==> config.mk <==
export PLATFORM = asap7
export DESIGN_NAME = mips_bus_arbiter
export DESIGN_NICKNAME = d
export VERILOG_FILES = /design/src/rtl/mips_bus_arbiter.sv
export SDC_FILE = /design/constraint.sdc
export NUM_CORES = 1
export LEC_CHECK = 0
export BUFFER_PORTS_ARGS = -buffer_cell BUFx2_ASAP7_75t_R
export CAP_MARGIN = 40
export CORE_ASPECT_RATIO = 1.2
export CORE_MARGIN = 0.75
export CORE_UTILIZATION = 48
export CORNER = TC
export CTS_CLUSTER_DIAMETER = 10
export DETAILED_ROUTE_END_ITERATION = 10
export MAX_ROUTING_LAYER = M5
export PLACE_DENSITY = 0.79
export SETUP_SLACK_MARGIN = 5.0
export SLEW_MARGIN = 20
export SYNTH_ARGS = -nofsm -noshare
export SYNTH_HDL_FRONTEND = slang
export SYNTH_SLANG_ARGS = --single-unit
export TNS_END_PERCENT = 100
==> constraint.sdc <==
# times in ps, capacitances in fF
create_clock -name clk -period 340 [get_ports clk]
set_input_delay 17 -clock clk [delete_from_list [all_inputs] [get_ports clk]]
set_output_delay 17 -clock clk [all_outputs]
set_load 10 [all_outputs]
==> src/rtl/mips_bus_arbiter.sv <==
// rtl/mips_bus_arbiter.sv - single-master bus arbiter for MIPS fetch and data ports
module mips_bus_arbiter #(
   parameter int unsigned WAIT_LIMIT = 255
) (
   input  logic        clk,
   input  logic        reset,
   input  logic        if_req,
   input  logic [31:0] if_addr,
   output logic        if_ack,
   input  logic        d_req,
   input  logic        d_we,
   input  logic [31:0] d_addr,
   input  logic [31:0] d_wdata,
   input  logic [3:0]  d_be,
   output logic        d_ack,
   output logic [31:0] rdata,
   output logic        err,
   output logic        stall,
   output logic [31:0] address,
   output logic        read,
   output logic        write,
   output logic [31:0] writedata,
   output logic [3:0]  byteenable,
   input  logic        waitrequest,
   input  logic [31:0] readdata
);

   typedef enum logic [1:0] {
      IDLE  = 2'd0,
      BUS_I = 2'd1,
      BUS_D = 2'd2,
      RESP  = 2'd3
   } state_t;

   // Watchdog is disabled entirely when the limit is zero; otherwise the
   // abort fires on the wait cycle that brings the count up to the limit.
   localparam logic        WD_EN   = (WAIT_LIMIT != 0);
   localparam logic [31:0] WD_LAST = WAIT_LIMIT - 32'd1;

   state_t      state, state_n;
   logic [31:0] wd, wd_n;
   logic [31:0] address_n, writedata_n, rdata_n;
   logic [3:0]  byteenable_n;
   logic        read_n, write_n, if_ack_n, d_ack_n, err_n;

   // Byte offsets are dropped because the bus is word addressed.
   logic unused_addr_bits;
   assign unused_addr_bits = ^{if_addr[1:0], d_addr[1:0]};

   // Pipeline hold: any pending request not being acknowledged this cycle.
   assign stall = (if_req | d_req) & ~(if_ack | d_ack);

   // State and all registered outputs; reset abandons any in-flight cycle.
   always_ff @(posedge clk or negedge reset) begin
      if (!reset) begin
         state      <= IDLE;
         wd         <= 32'd0;
         address    <= 32'd0;
         read       <= 1'b0;
         write      <= 1'b0;
         writedata  <= 32'd0;
         byteenable <= 4'd0;
         rdata      <= 32'd0;
         if_ack     <= 1'b0;
         d_ack      <= 1'b0;
         err        <= 1'b0;
      end else begin
         state      <= state_n;
         wd         <= wd_n;
         address    <= address_n;
         read       <= read_n;
         write      <= write_n;
         writedata  <= writedata_n;
         byteenable <= byteenable_n;
         rdata      <= rdata_n;
         if_ack     <= if_ack_n;
         d_ack      <= d_ack_n;
         err        <= err_n;
      end
   end

   // Next-state and next-output logic; bus outputs hold unless a transition changes them.
   always_comb begin
      state_n      = state;
      wd_n         = wd;
      address_n    = address;
      read_n       = read;
      write_n      = write;
      writedata_n  = writedata;
      byteenable_n = byteenable;
      rdata_n      = rdata;
      if_ack_n     = 1'b0;
      d_ack_n      = 1'b0;
      err_n        = 1'b0;

      case (state)
         IDLE: begin
            if (d_req) begin
               if (d_be == 4'b0000) begin
                  // Nothing to transfer: acknowledge without touching the bus.
                  state_n = RESP;
                  d_ack_n = 1'b1;
                  rdata_n = 32'd0;
               end else begin
                  state_n      = BUS_D;
                  wd_n         = 32'd0;
                  address_n    = {d_addr[31:2], 2'b00};
                  byteenable_n = d_be;
                  read_n       = ~d_we;
                  write_n      = d_we;
                  writedata_n  = d_wdata;
               end
            end else if (if_req) begin
               state_n      = BUS_I;
               wd_n         = 32'd0;
               address_n    = {if_addr[31:2], 2'b00};
               byteenable_n = 4'b1111;
               read_n       = 1'b1;
               write_n      = 1'b0;
            end
         end

         BUS_I, BUS_D: begin
            if (!waitrequest) begin
               state_n  = RESP;
               read_n   = 1'b0;
               write_n  = 1'b0;
               rdata_n  = read ? readdata : 32'd0;
               if_ack_n = (state == BUS_I);
               d_ack_n  = (state == BUS_D);
            end else if (WD_EN && (wd == WD_LAST)) begin
               state_n  = RESP;
               read_n   = 1'b0;
               write_n  = 1'b0;
               rdata_n  = 32'd0;
               err_n    = 1'b1;
               if_ack_n = (state == BUS_I);
               d_ack_n  = (state == BUS_D);
            end else if (WD_EN) begin
               wd_n = wd + 32'd1;
            end
         end

         RESP: begin
            state_n = IDLE;
         end

         default: begin
            state_n = IDLE;
         end
      endcase
   end

endmodule
Yosys cells after proc, flatten, opt, wreduce, memory -nomap -nowiden:

Index checks and enable logic that the tools add are counted.

* register bits: 139
* input bits: 138
* output and inout bits: 106
* logic and storage cells: 86

* $add $sub $neg: 1
* equality and inequality tests: 12
* mux-type cells: 45
* bitwise logic cells: 6
* reductions and logical operators: 11

Operators with widths (number)
* 32-bit 2-to-1 mux: 13
* 32-bit case mux with 2 select lines: 2
* 32-bit by 1-bit adder with 32-bit output, second input constant: 1
* 32-bit by 8-bit equality test with 1-bit output, second input constant: 1
* 1-bit 2-to-1 mux: 19
* 4-bit 2-to-1 mux: 3
* 2-bit != test, second input constant: 5
* 3-bit != test, second input constant: 3
* 2-bit 2-to-1 mux: 4
* 4-bit AND reduction: 2
* 1-bit case mux with 2 select lines: 3
* 2-bit case mux with 3 select lines: 1
* 3-bit AND reduction: 2
* 5-bit AND reduction: 1
* 2-bit equality test, second input constant: 2
* 4-bit logical NOT: 1
* 2-bit nonzero test: 2
* 1-bit NOT: 3
* 2-bit by 1-bit equality test with 1-bit output, second input constant: 1
* 2-bit logical NOT: 1
* 1-bit OR: 2
* 2-bit AND reduction: 1
* 2-bit OR reduction: 1
* 1-bit bitwise AND: 1

Depth between registers and ports, before layout:

Gate-level depths: netlist of the first run.

* depth after elaboration: 4
* gate-level depth with buffers: 9

Worst setup path before layout of the first run:

OpenSTA, ideal clock, no wires.

* kind: register to register
* start point: register wd[2]
* end point: register wd[21]
* library setup time: 24.2 ps
* data arrival time: 317.4 ps
* path slack: -1.5 ps
* stages on the path, launching flop included: 8
* buffers on the path: 1
* period minus slack after synthesis: 341.5 ps
* cell sequence: DFFASRHQNx1 OR4x1 BUFx6f OR4x2 OR4x1 OR2x2 OR3x1 AOI21x1

* longest elaborated chain between the ends: 4
* elaborated cells between the ends (all ways): 7

RTL lines
* from (decl): RTL line 41 `logic [31:0] wd, wd_n;`
* from (signal assigned): RTL line 69 `wd <= wd_n;`
* 32-bit by 1-bit adder with 32-bit output: RTL line 140 `wd_n = wd + 32'd1;`
* 32-bit 2-to-1 mux: RTL line 131 `end else if (WD_EN && (wd == WD_LAST)) begin`
* 32-bit 2-to-1 mux: RTL line 124 `if (!waitrequest) begin`
* 32-bit case mux with 2 select lines: RTL line 96 `case (state)`

Parallel ways exist; a longest one is shown, timed or not. The select of a mux whose other input is x is not followed.
A chain may end at the register's enable or synchronous reset.

Final worst setup path of the first run:

* start point: register wd[3]
* end point: register rdata[6]

* longest elaborated chain between the ends: 3

RTL lines
* 32-bit by 8-bit equality test with 1-bit output: RTL line 131
* 3-bit != test (no line)
* 4-bit AND reduction (no line)
* to (signal assigned): RTL line 75 `rdata <= rdata_n;`
* to (decl): RTL line 16 `output logic [31:0] rdata,`

No other way between the ends.

==> key figures, run 1 <==
Global route
  • Largest net degree at the start of global routing: 68
  • Gr usage total: 16.4%
  • Vias in the first global route: 8682
  • First-pass GRT wire length: 4130 um
  • Congestion Overflow GR: 0

Floorplanning
  • IO Count: 244
  • Die Height: 17.3 um
  • Die extent in x: 14.6 um
  • CORE AREA: around 200 sq um
  • Die area: 252 sq um
  • Starting Density: roughly half
  • Core Rows: 58

Drt
  • WL/cell: 1.90 um
  • Initial DRC count: 302
  • Antenna Nets Post-Route: 0
  • Number of remaining DRC errors: 0
  • Post-Route WL: 2960 um
  • Pre-antenna DRT Iters: 4
  • Vias/cell: 6.30
  • DR vias: just under 10000

STA
  • Final worst-path cycle share: 99.7%
  • Endpoints failing hold: 0
  • Hold WS: 2.47 ps
  • Worst clock skew: 5.57 ps
  • RSZ-0062 raised after global routing: true
  • FMAX: just under 3000 MHz
  • Final Max Slew Viols: 0
  • PnR worst setup slack: 1.00 ps
  • Setup TNS: 0 ps
  • Worst-margin pin slew: 163 ps
  • Final setup fails: 0
  • Minimum clock period: 339 ps
  • Max_slew headroom: 49.1%

Cells and area
  • Area growth, synth to finish: 59.5%
  • Net count, final: 1566
  • Ratio of cells with drive above 1 in the final layout: around half
  • Antenna diodes: 0
  • Non-Filler Instances: 1557

Yosys
  • Post-synthesis cell count: 693
  • #FFs+latches synth: 137
  • YS warnings: 1
  • Main flop type after synthesis: DFFASRHQNx1
  • Commonest cells post-synth: 155 x INVx1, 137 x DFFASRHQNx1, 51 x AOI21x1
  • Mean Syn Cell Area: about 0.14 sq um
  • Largest area contributor in the netlist: DFFASRHQNx1
  • Top-count cell post-synth: INVx1
  • Post-synthesis sequential area ratio: 52.3%
  • Async SR Flop Fraction: between 90% and 100%
  • Synth top area share: 52.3%
  • Top cells by area, synth: DFFASRHQNx1 52%, INVx1 6.8%, AOI21x1 6.0%
  • Distinct cells, synth: 33
  • Mapped cell area: roughly 100 sq um

Clock network
  • Total CTS buffers: 17
  • CTS HTree Levels: 4
  • Root Driver: BUFx4
  • CTS tree: built
  • Worst skew pair latency: between 80 and 90 ps
  • Clk buf depth: 2
  • CTS Sinks: roughly 140
  • Worst-path clk slew: 19 ps

Worst setup path
  • Crit-path max FO: 32
  • Buf/Inv on CP: 1
  • Most frequent CP cell: OR5x1
  • Slowest CP cell: DFFASRHQNx1
  • WS Path Type: flop to flop
  • CP peak stage delay: ~73 ps
  • Crit path DAT: 415 ps
  • Worst setup SP type: flop
  • CP cell instances: OR2x2 > OR5x1 > OR5x1 > NAND2x1 > AOI21x1 > BUFx6f > AO22x1
  • Crit path capture type: flop
  • WP data required: 416 ps
  • Delay-heaviest family, CP: simple AND/OR/NAND/NOR gates

Power
  • Comb pwr share: between 60% and 70%
  • Sw power: 1.57 mW
  • Switching portion of total power: around half
  • Flop pwr share: 24.2%
  • Power per cell area: 20000 nW/um^2
  • Final total power: 3.17 mW
  • Clk network pwr share: 15.0%
  • Cell-internal power: 1.60 mW
  • Leakage: 115 nW
  • Max VDD drop: between 7 and 8 mV

Flow run
  • Max cap viols: 0

Placed design
  • Place WS: 14.7 ps
  • Post-DP HPWL: between 1500 and 2000 um
  • Port bufs: between 200 and 250
  • Placed cell count: 1183
  • RePlAce Congestion: 0.640

Worst hold path
  • Hold WC Path Type: input pin to flop

Outcome
  • Status: completed
[cell usage in the layout (no fill, tap or decap), drive strengths merged, types with 4 or more instances in the layout]
| master | n |
|---|---|
| AOI22 | 4 |
| OR5 | 4 |
| OAI21 | 12 |
| OR3 | 16 |
| DFFASRHQN | 137 |
| AOI21 | 51 |
| NOR2 | 41 |
| CKINVDC | 6 |
| AND4 | 7 |
| OR2 | 9 |
| INV | 163 |
| AND2 | 13 |
| OA21 | 13 |
| NAND2 | 44 |
| OR4 | 19 |
| AO22 | 32 |
| OA211 | 30 |
| TIEHI | 137 |
| BUF | 636 |
| AND3 | 9 |
| AO21 | 45 |
[worst paths after layout]
check / startpoint / end / slack (ps) / depth (start not counted)
setup / recovery: wd[3] / rdata[6] / 1 / 7
hold / removal: readdata[24] / rdata[24] / 2 / 5
setup reg to reg: wd[3] / rdata[6] / 1 / 7
hold reg to reg: byteenable[3] / byteenable[3] / 57 / 1
max in group asynchronous: reset / wd[28] / 274 / 5
min in group asynchronous: reset / rdata[28] / 7 / 5
[power groups by stage]
stage / Combinational, mW / Sequential [mW] / Clock [mW]
after floorplan: 1.35 / 0.754 / 0
after global placement: 1.64 / 0.766 / 0
after detailed placement: 1.65 / 0.769 / 0
after CTS: 1.81 / 0.760 / 0.476
after global routing: 1.99 / 0.777 / 0.493
final: 1.93 / 0.768 / 0.476
[flip-flops by register name, indices dropped and copies added, names as in the netlist]
signal and count:
writedata 32, rdata 32, state 2, d_ack 1, if_ack 1, read 1
byteenable 4, address 30, err 1, wd 32, write 1
[cells by family after synthesis]
| kind of cell | Yosys count | synth area share, % |
|---|---|---|
| xor gates and xnor gates | 2 | 0.323 |
| and+or+nand+nor | 165 | 15.3 |
| DFF | 137 | 52.3 |
| AOI/OAI and AO/OA | 193 | 22.1 |
| other | 2 | 0.0881 |
| buffers and inverters | 194 | 9.91 |
[tightest hold or removal path, delay by kind of cell]
family	cells	cell delay, ps
AO/OA/AOI/OAI	1	20
buffers and inverters	4	66
[stage by stage]
stage	util [%]	cell area [sq um]
6_report	77.4	158
5_1_grt	77.4	158
4_1_cts	73.8	151
3_5_place_dp	61.9	127
3_3_place_gp	61.9	127
2_1_floorplan	-	105
[area by class of cell]
type                            count  area [sq um]
Sequential cell                   137          51.9
Tie cell                          139          6.08
Inverter                          155          6.79
Multi-Input combinational cell    360          37.5
Clock buffer                       18          3.57
Clock inverter                     14          2.81
Timing Repair Buffer              618          46.3
Fill cell                         712          46.3
Tap cell                          116          3.38
[repair_timing]
action	CTS	global route
setup buffers	0	3
endpoints found under the hold margin	168	65
hold buffers	244	95
setup endpoints to repair	0	37
[routing by layer]
metal  GRT usage (%)  part of all wire, %  up-vias  routed length [um]
M7                 -                    0        -                   0
M6                 -                    0        0                   0
M5              4.07                  4.7        0                 139
M4              3.45                   11      181                 335
M3              28.0                   56      891                1650
M2              25.7                   28     5152                 838
M1                 -                    -     3587                   -
Note: power is estimated with default switching activity, not from simulation.
==> inputs of run 2 (changes only) <==
- ABC_AREA: default -> 1
- CORE_UTILIZATION: 48 -> 50
- PLACE_DENSITY: 0.79 -> 0.8
==> run 2 against run 1 <==
Cell area rose by 12%. Critical path depth increased by 3. Sequential power grew 7.3%. Clock power up 0.8%. Global-route usage up 3.1 points. Largest cell class is now multi-input combinational cells. Synthesized cell count increased by 35%.
==> key figures, run 2 <==
Outcome
  • Status: completed (unchanged)

Drt
  • Pre-antenna DRT Iters: 5 (was 4)
  • DR vias: 11600 (was 9811)
  • Routed M3 length: 2100 um (was 1650 um)
  • Antenna Nets Post-Route: 0 (unchanged)
  • Number of remaining DRC errors: 0 (unchanged)
  • DRT M2 WL: 1030 um (was 838 um)
  • Max Used Layer: M5 (unchanged)
  • Vias/cell: 6.55 (was 6.30)
  • Initial DRC count: 280 (was 302)
  • Post-Route WL: 3980 um (was 2960 um)
  • WL M4: 579 um (was 335 um)
  • WL/cell: 2.24 um (was 1.90 um)

Yosys
  • Area share of fa/ha/maj cells after synthesis: 0% (unchanged)
  • Largest area contributor in the netlist: DFFASRHQNx1 (unchanged)
  • Mapped cell area: 122 sq um (was 99.3 sq um)
  • Post-synthesis compound-gate area fraction: 15.9% (was 22.1%)
  • Synth top area share: 42.6% (was 52.3%)
  • Area fraction in and, or, nand and nor cells after synthesis: 30.1% (was 15.3%)
  • Mean Syn Cell Area: 0.130 sq um (was 0.143 sq um)
  • Post-synthesis sequential area ratio: 42.6% (was 52.3%)
  • Largest family of logic cells by synthesized area: simple AND/OR/NAND/NOR gates (was compound AO/OA/AOI/OAI gates)
  • #FFs+latches synth: 137 (unchanged)
  • YS warnings: 1 (unchanged)
  • Post-synthesis cell count: 938 (was 693)
  • Distinct cells, synth: 35 (was 33)
  • Async SR Flop Fraction: 100% (unchanged)
  • Top-count cell post-synth: NAND2x1 (was INVx1)
  • Main flop type after synthesis: DFFASRHQNx1 (unchanged)
  • Commonest cells post-synth: 187 x NAND2x1, 151 x INVx1, 137 x DFFASRHQNx1 (was 155 x INVx1, 137 x DFFASRHQNx1, 51 x AOI21x1)
  • XOR/XNOR Fraction of Synth Area: 0.789% (was 0.323%)
  • Top cells by area, synth: DFFASRHQNx1 43%, NAND2x1 13%, OAI21x1 6.1% (was DFFASRHQNx1 52%, INVx1 6.8%, AOI21x1 6.0%)

Floorplanning
  • CORE AREA: 242 sq um (was 205 sq um)
  • Core Rows: 63 (was 58)
  • Die Height: 18.6 um (was 17.3 um)
  • Die extent in x: 15.8 um (was 14.6 um)
  • Die area: 293 sq um (was 252 sq um)
  • IO Count: 244 (unchanged)
  • Starting Density: 50.5% (was 48.5%)

STA
  • RSZ-0062 raised after global routing: false (was true)
  • Setup TNS: 0 ps (unchanged)
  • Worst-margin pin slew: 188 ps (was 163 ps)
  • Final worst-path cycle share: 98.5% (was 99.7%)
  • Worst clock skew: 6.03 ps (was 5.57 ps)
  • FMAX: 2990 MHz (was 2950 MHz)
  • Minimum clock period: 335 ps (was 339 ps)
  • Final setup fails: 0 (unchanged)
  • Endpoints failing hold: 0 (unchanged)
  • Max_slew headroom: 41.3% (was 49.1%)
  • Final Max Slew Viols: 0 (unchanged)

Power
  • Max VDD drop: 10.1 mV (was 7.77 mV)
  • Leakage: 138 nW (was 115 nW)
  • Power per cell area: 17400 nW/um^2 (was 20000 nW/um^2)

Worst setup path
  • Crit-path max FO: 32 (unchanged)
  • Crit path capture: rdata[23] (was rdata[6])
  • CP startpoint: state[0] (was wd[3])
  • CP cell instances: INVx1 > NAND2x1 > AND2x4 > INVx1 > AND3x1 > BUFx6f > NAND2x1 > BUFx2 > OAI21x1 > BUFx2 (was OR2x2 > OR5x1 > OR5x1 > NAND2x1 > AOI21x1 > BUFx6f > AO22x1)
  • CP peak stage delay: 71 ps (was 73 ps)
  • Register-to-Register Path Depth: 10 (was 7)
  • WS Path Type: flop to flop (unchanged)
  • RR Startpoint: state[0] (was wd[3])
  • Crit path DAT: 403 ps (was 415 ps)
  • Worst setup SP type: flop (unchanged)
  • Slowest CP cell: DFFASRHQNx1 (unchanged)
  • Crit path capture type: flop (unchanged)
  • R2r endpoint: rdata[23] (was rdata[6])
  • Worst reg2reg setup slack: 5 ps (was 1 ps)
  • WP data required: 409 ps (was 416 ps)

Flow run
  • Max cap viols: 0 (unchanged)

Cells and area
  • Ratio of cells with drive above 1 in the final layout: 45.1% (was 50.2%)
  • Antenna diodes: 0 (unchanged)
  • Commonest non-fill, non-tap cell in the layout: BUFx2 (unchanged)
  • FILL cells: 847 (was 712)
  • Most frequent cells in the layout: 553 x BUFx2, 187 x NAND2x1, 151 x INVx1 (was 574 x BUFx2, 154 x INVx1, 137 x DFFASRHQNx1, 137 x TIEHIx1, 51 x AOI21x1)
  • Top flop regs: rdata x32, wd x32, writedata x32 (unchanged)
  • Post-layout instance area: 177 sq um (was 158 sq um)
  • Area growth, synth to finish: 45.0% (was 59.5%)
  • Net count, final: 1773 (was 1566)

Global route
  • First-pass GRT wire length: 5550 um (was 4130 um)
  • Gr usage total: 19.5% (was 16.4%)
  • Vias in the first global route: 10800 (was 8682)
  • Congestion Overflow GR: 0 (unchanged)
  • Largest net degree at the start of global routing: 100 (was 68)

Clock network
  • CTS tree: built (unchanged)
  • Worst skew pair latency: 86 ps (was 85 ps)
  • Worst-path clk slew: 20 ps (was 19 ps)
  • Root Driver: BUFx4 (unchanged)
  • Clk buf depth: 2 (unchanged)
  • Total CTS buffers: 17 (unchanged)
  • CTS Sinks: 137 (unchanged)
  • CTS HTree Levels: 4 (unchanged)

Placed design
  • Post-DP HPWL: 1930 um (was 1610 um)
  • Port bufs: 237 (unchanged)
  • Placed instance area: 147 sq um (was 127 sq um)
  • RePlAce Congestion: 0.599 (was 0.640)

Worst hold path
  • Hold WC Path Type: input pin to flop (unchanged)
-- run 2: worst min path at each step --
| stage | start | endpoint | cells past startpoint | slack [ps] |
|---|---|---|---|---|
| 2_1_floorplan | reset | address[10] | 0 | -4 |
| 3_3_place_gp | reset | address[8] | 1 | 37 |
| 3_5_place_dp | reset | address[8] | 1 | 37 |
| 4_1_cts | if_addr[19] | address[19] | 3 | -27 |
| 5_1_grt | d_addr[13] | address[13] | 5 | 1 |
| 6_report | readdata[31] | rdata[31] | 6 | 1 |
-- run 2: per-stage QoR --
stage / cells / power [mW] / util [%] / worst slack, ps / hold slack (ps)
2_1_floorplan: 1075 / 2.11 / - / 52.0 / -4.16
3_3_place_gp: 1419 / 2.39 / 60.8 / 32.9 / 37.4
3_5_place_dp: 1419 / 2.40 / 60.8 / 29.6 / 37.1
4_1_cts: 1744 / 2.97 / 72.2 / 15.6 / -27.1
5_1_grt: 1774 / 3.14 / 73.2 / 0.602 / 0.959
6_report: 1774 / 3.08 / 73.2 / 5.27 / 0.996
-- run 2: kinds of logic after synthesis --
| logic type | count (synthesis) |
|---|---|
| xor+xnor | 6 |
| other cells | 2 |
| compound gates | 187 |
| buf+inv | 212 |
| simple gates | 394 |
| flops | 137 |
-- run 2: routing by layer --
metal / GRT usage (%) / vias to the layer above
M1: - / 4126
M2: 29.3 / 5984
M3: 33.4 / 1269
M4: 4.25 / 241
M5: 5.95 / 0
M6: - / 0
M7: - / -
-- run 2: final cells by class --
cell class,count,area [sq um],area share [%]
clock buffer,18,3.44,1.95
clock inverter,14,2.84,1.61
inverter,156,6.97,3.94
multi-input combinational,587,57.2,32.3
sequential,137,51.9,29.4
tap,126,3.67,2.08
tie,139,6.08,3.44
timing repair buffer,597,44.7,25.3
-- run 2: critical path, delay by kind of cell (launching register included) --
family	cells	cell delay [ps]
flops	1	71
simple gates	4	98
buf+inv	5	121
compound gates	1	8
-- run 2: power by group --
| part | internal (mW) | total (mW) | switching [mW] |
|---|---|---|---|
| Sequential | 0.681 | 0.824 | 0.143 |
| Combinational | 0.536 | 1.78 | 1.24 |
| Clock | 0.237 | 0.480 | 0.243 |
-- run 2: repair_timing --
item                                   4_1_cts  5_1_grt
resized for setup                            0        1
setup endpoints to repair                    0        6
hold buffers                               293       23
endpoints found under the hold margin      143       17
setup buffers                                0        7
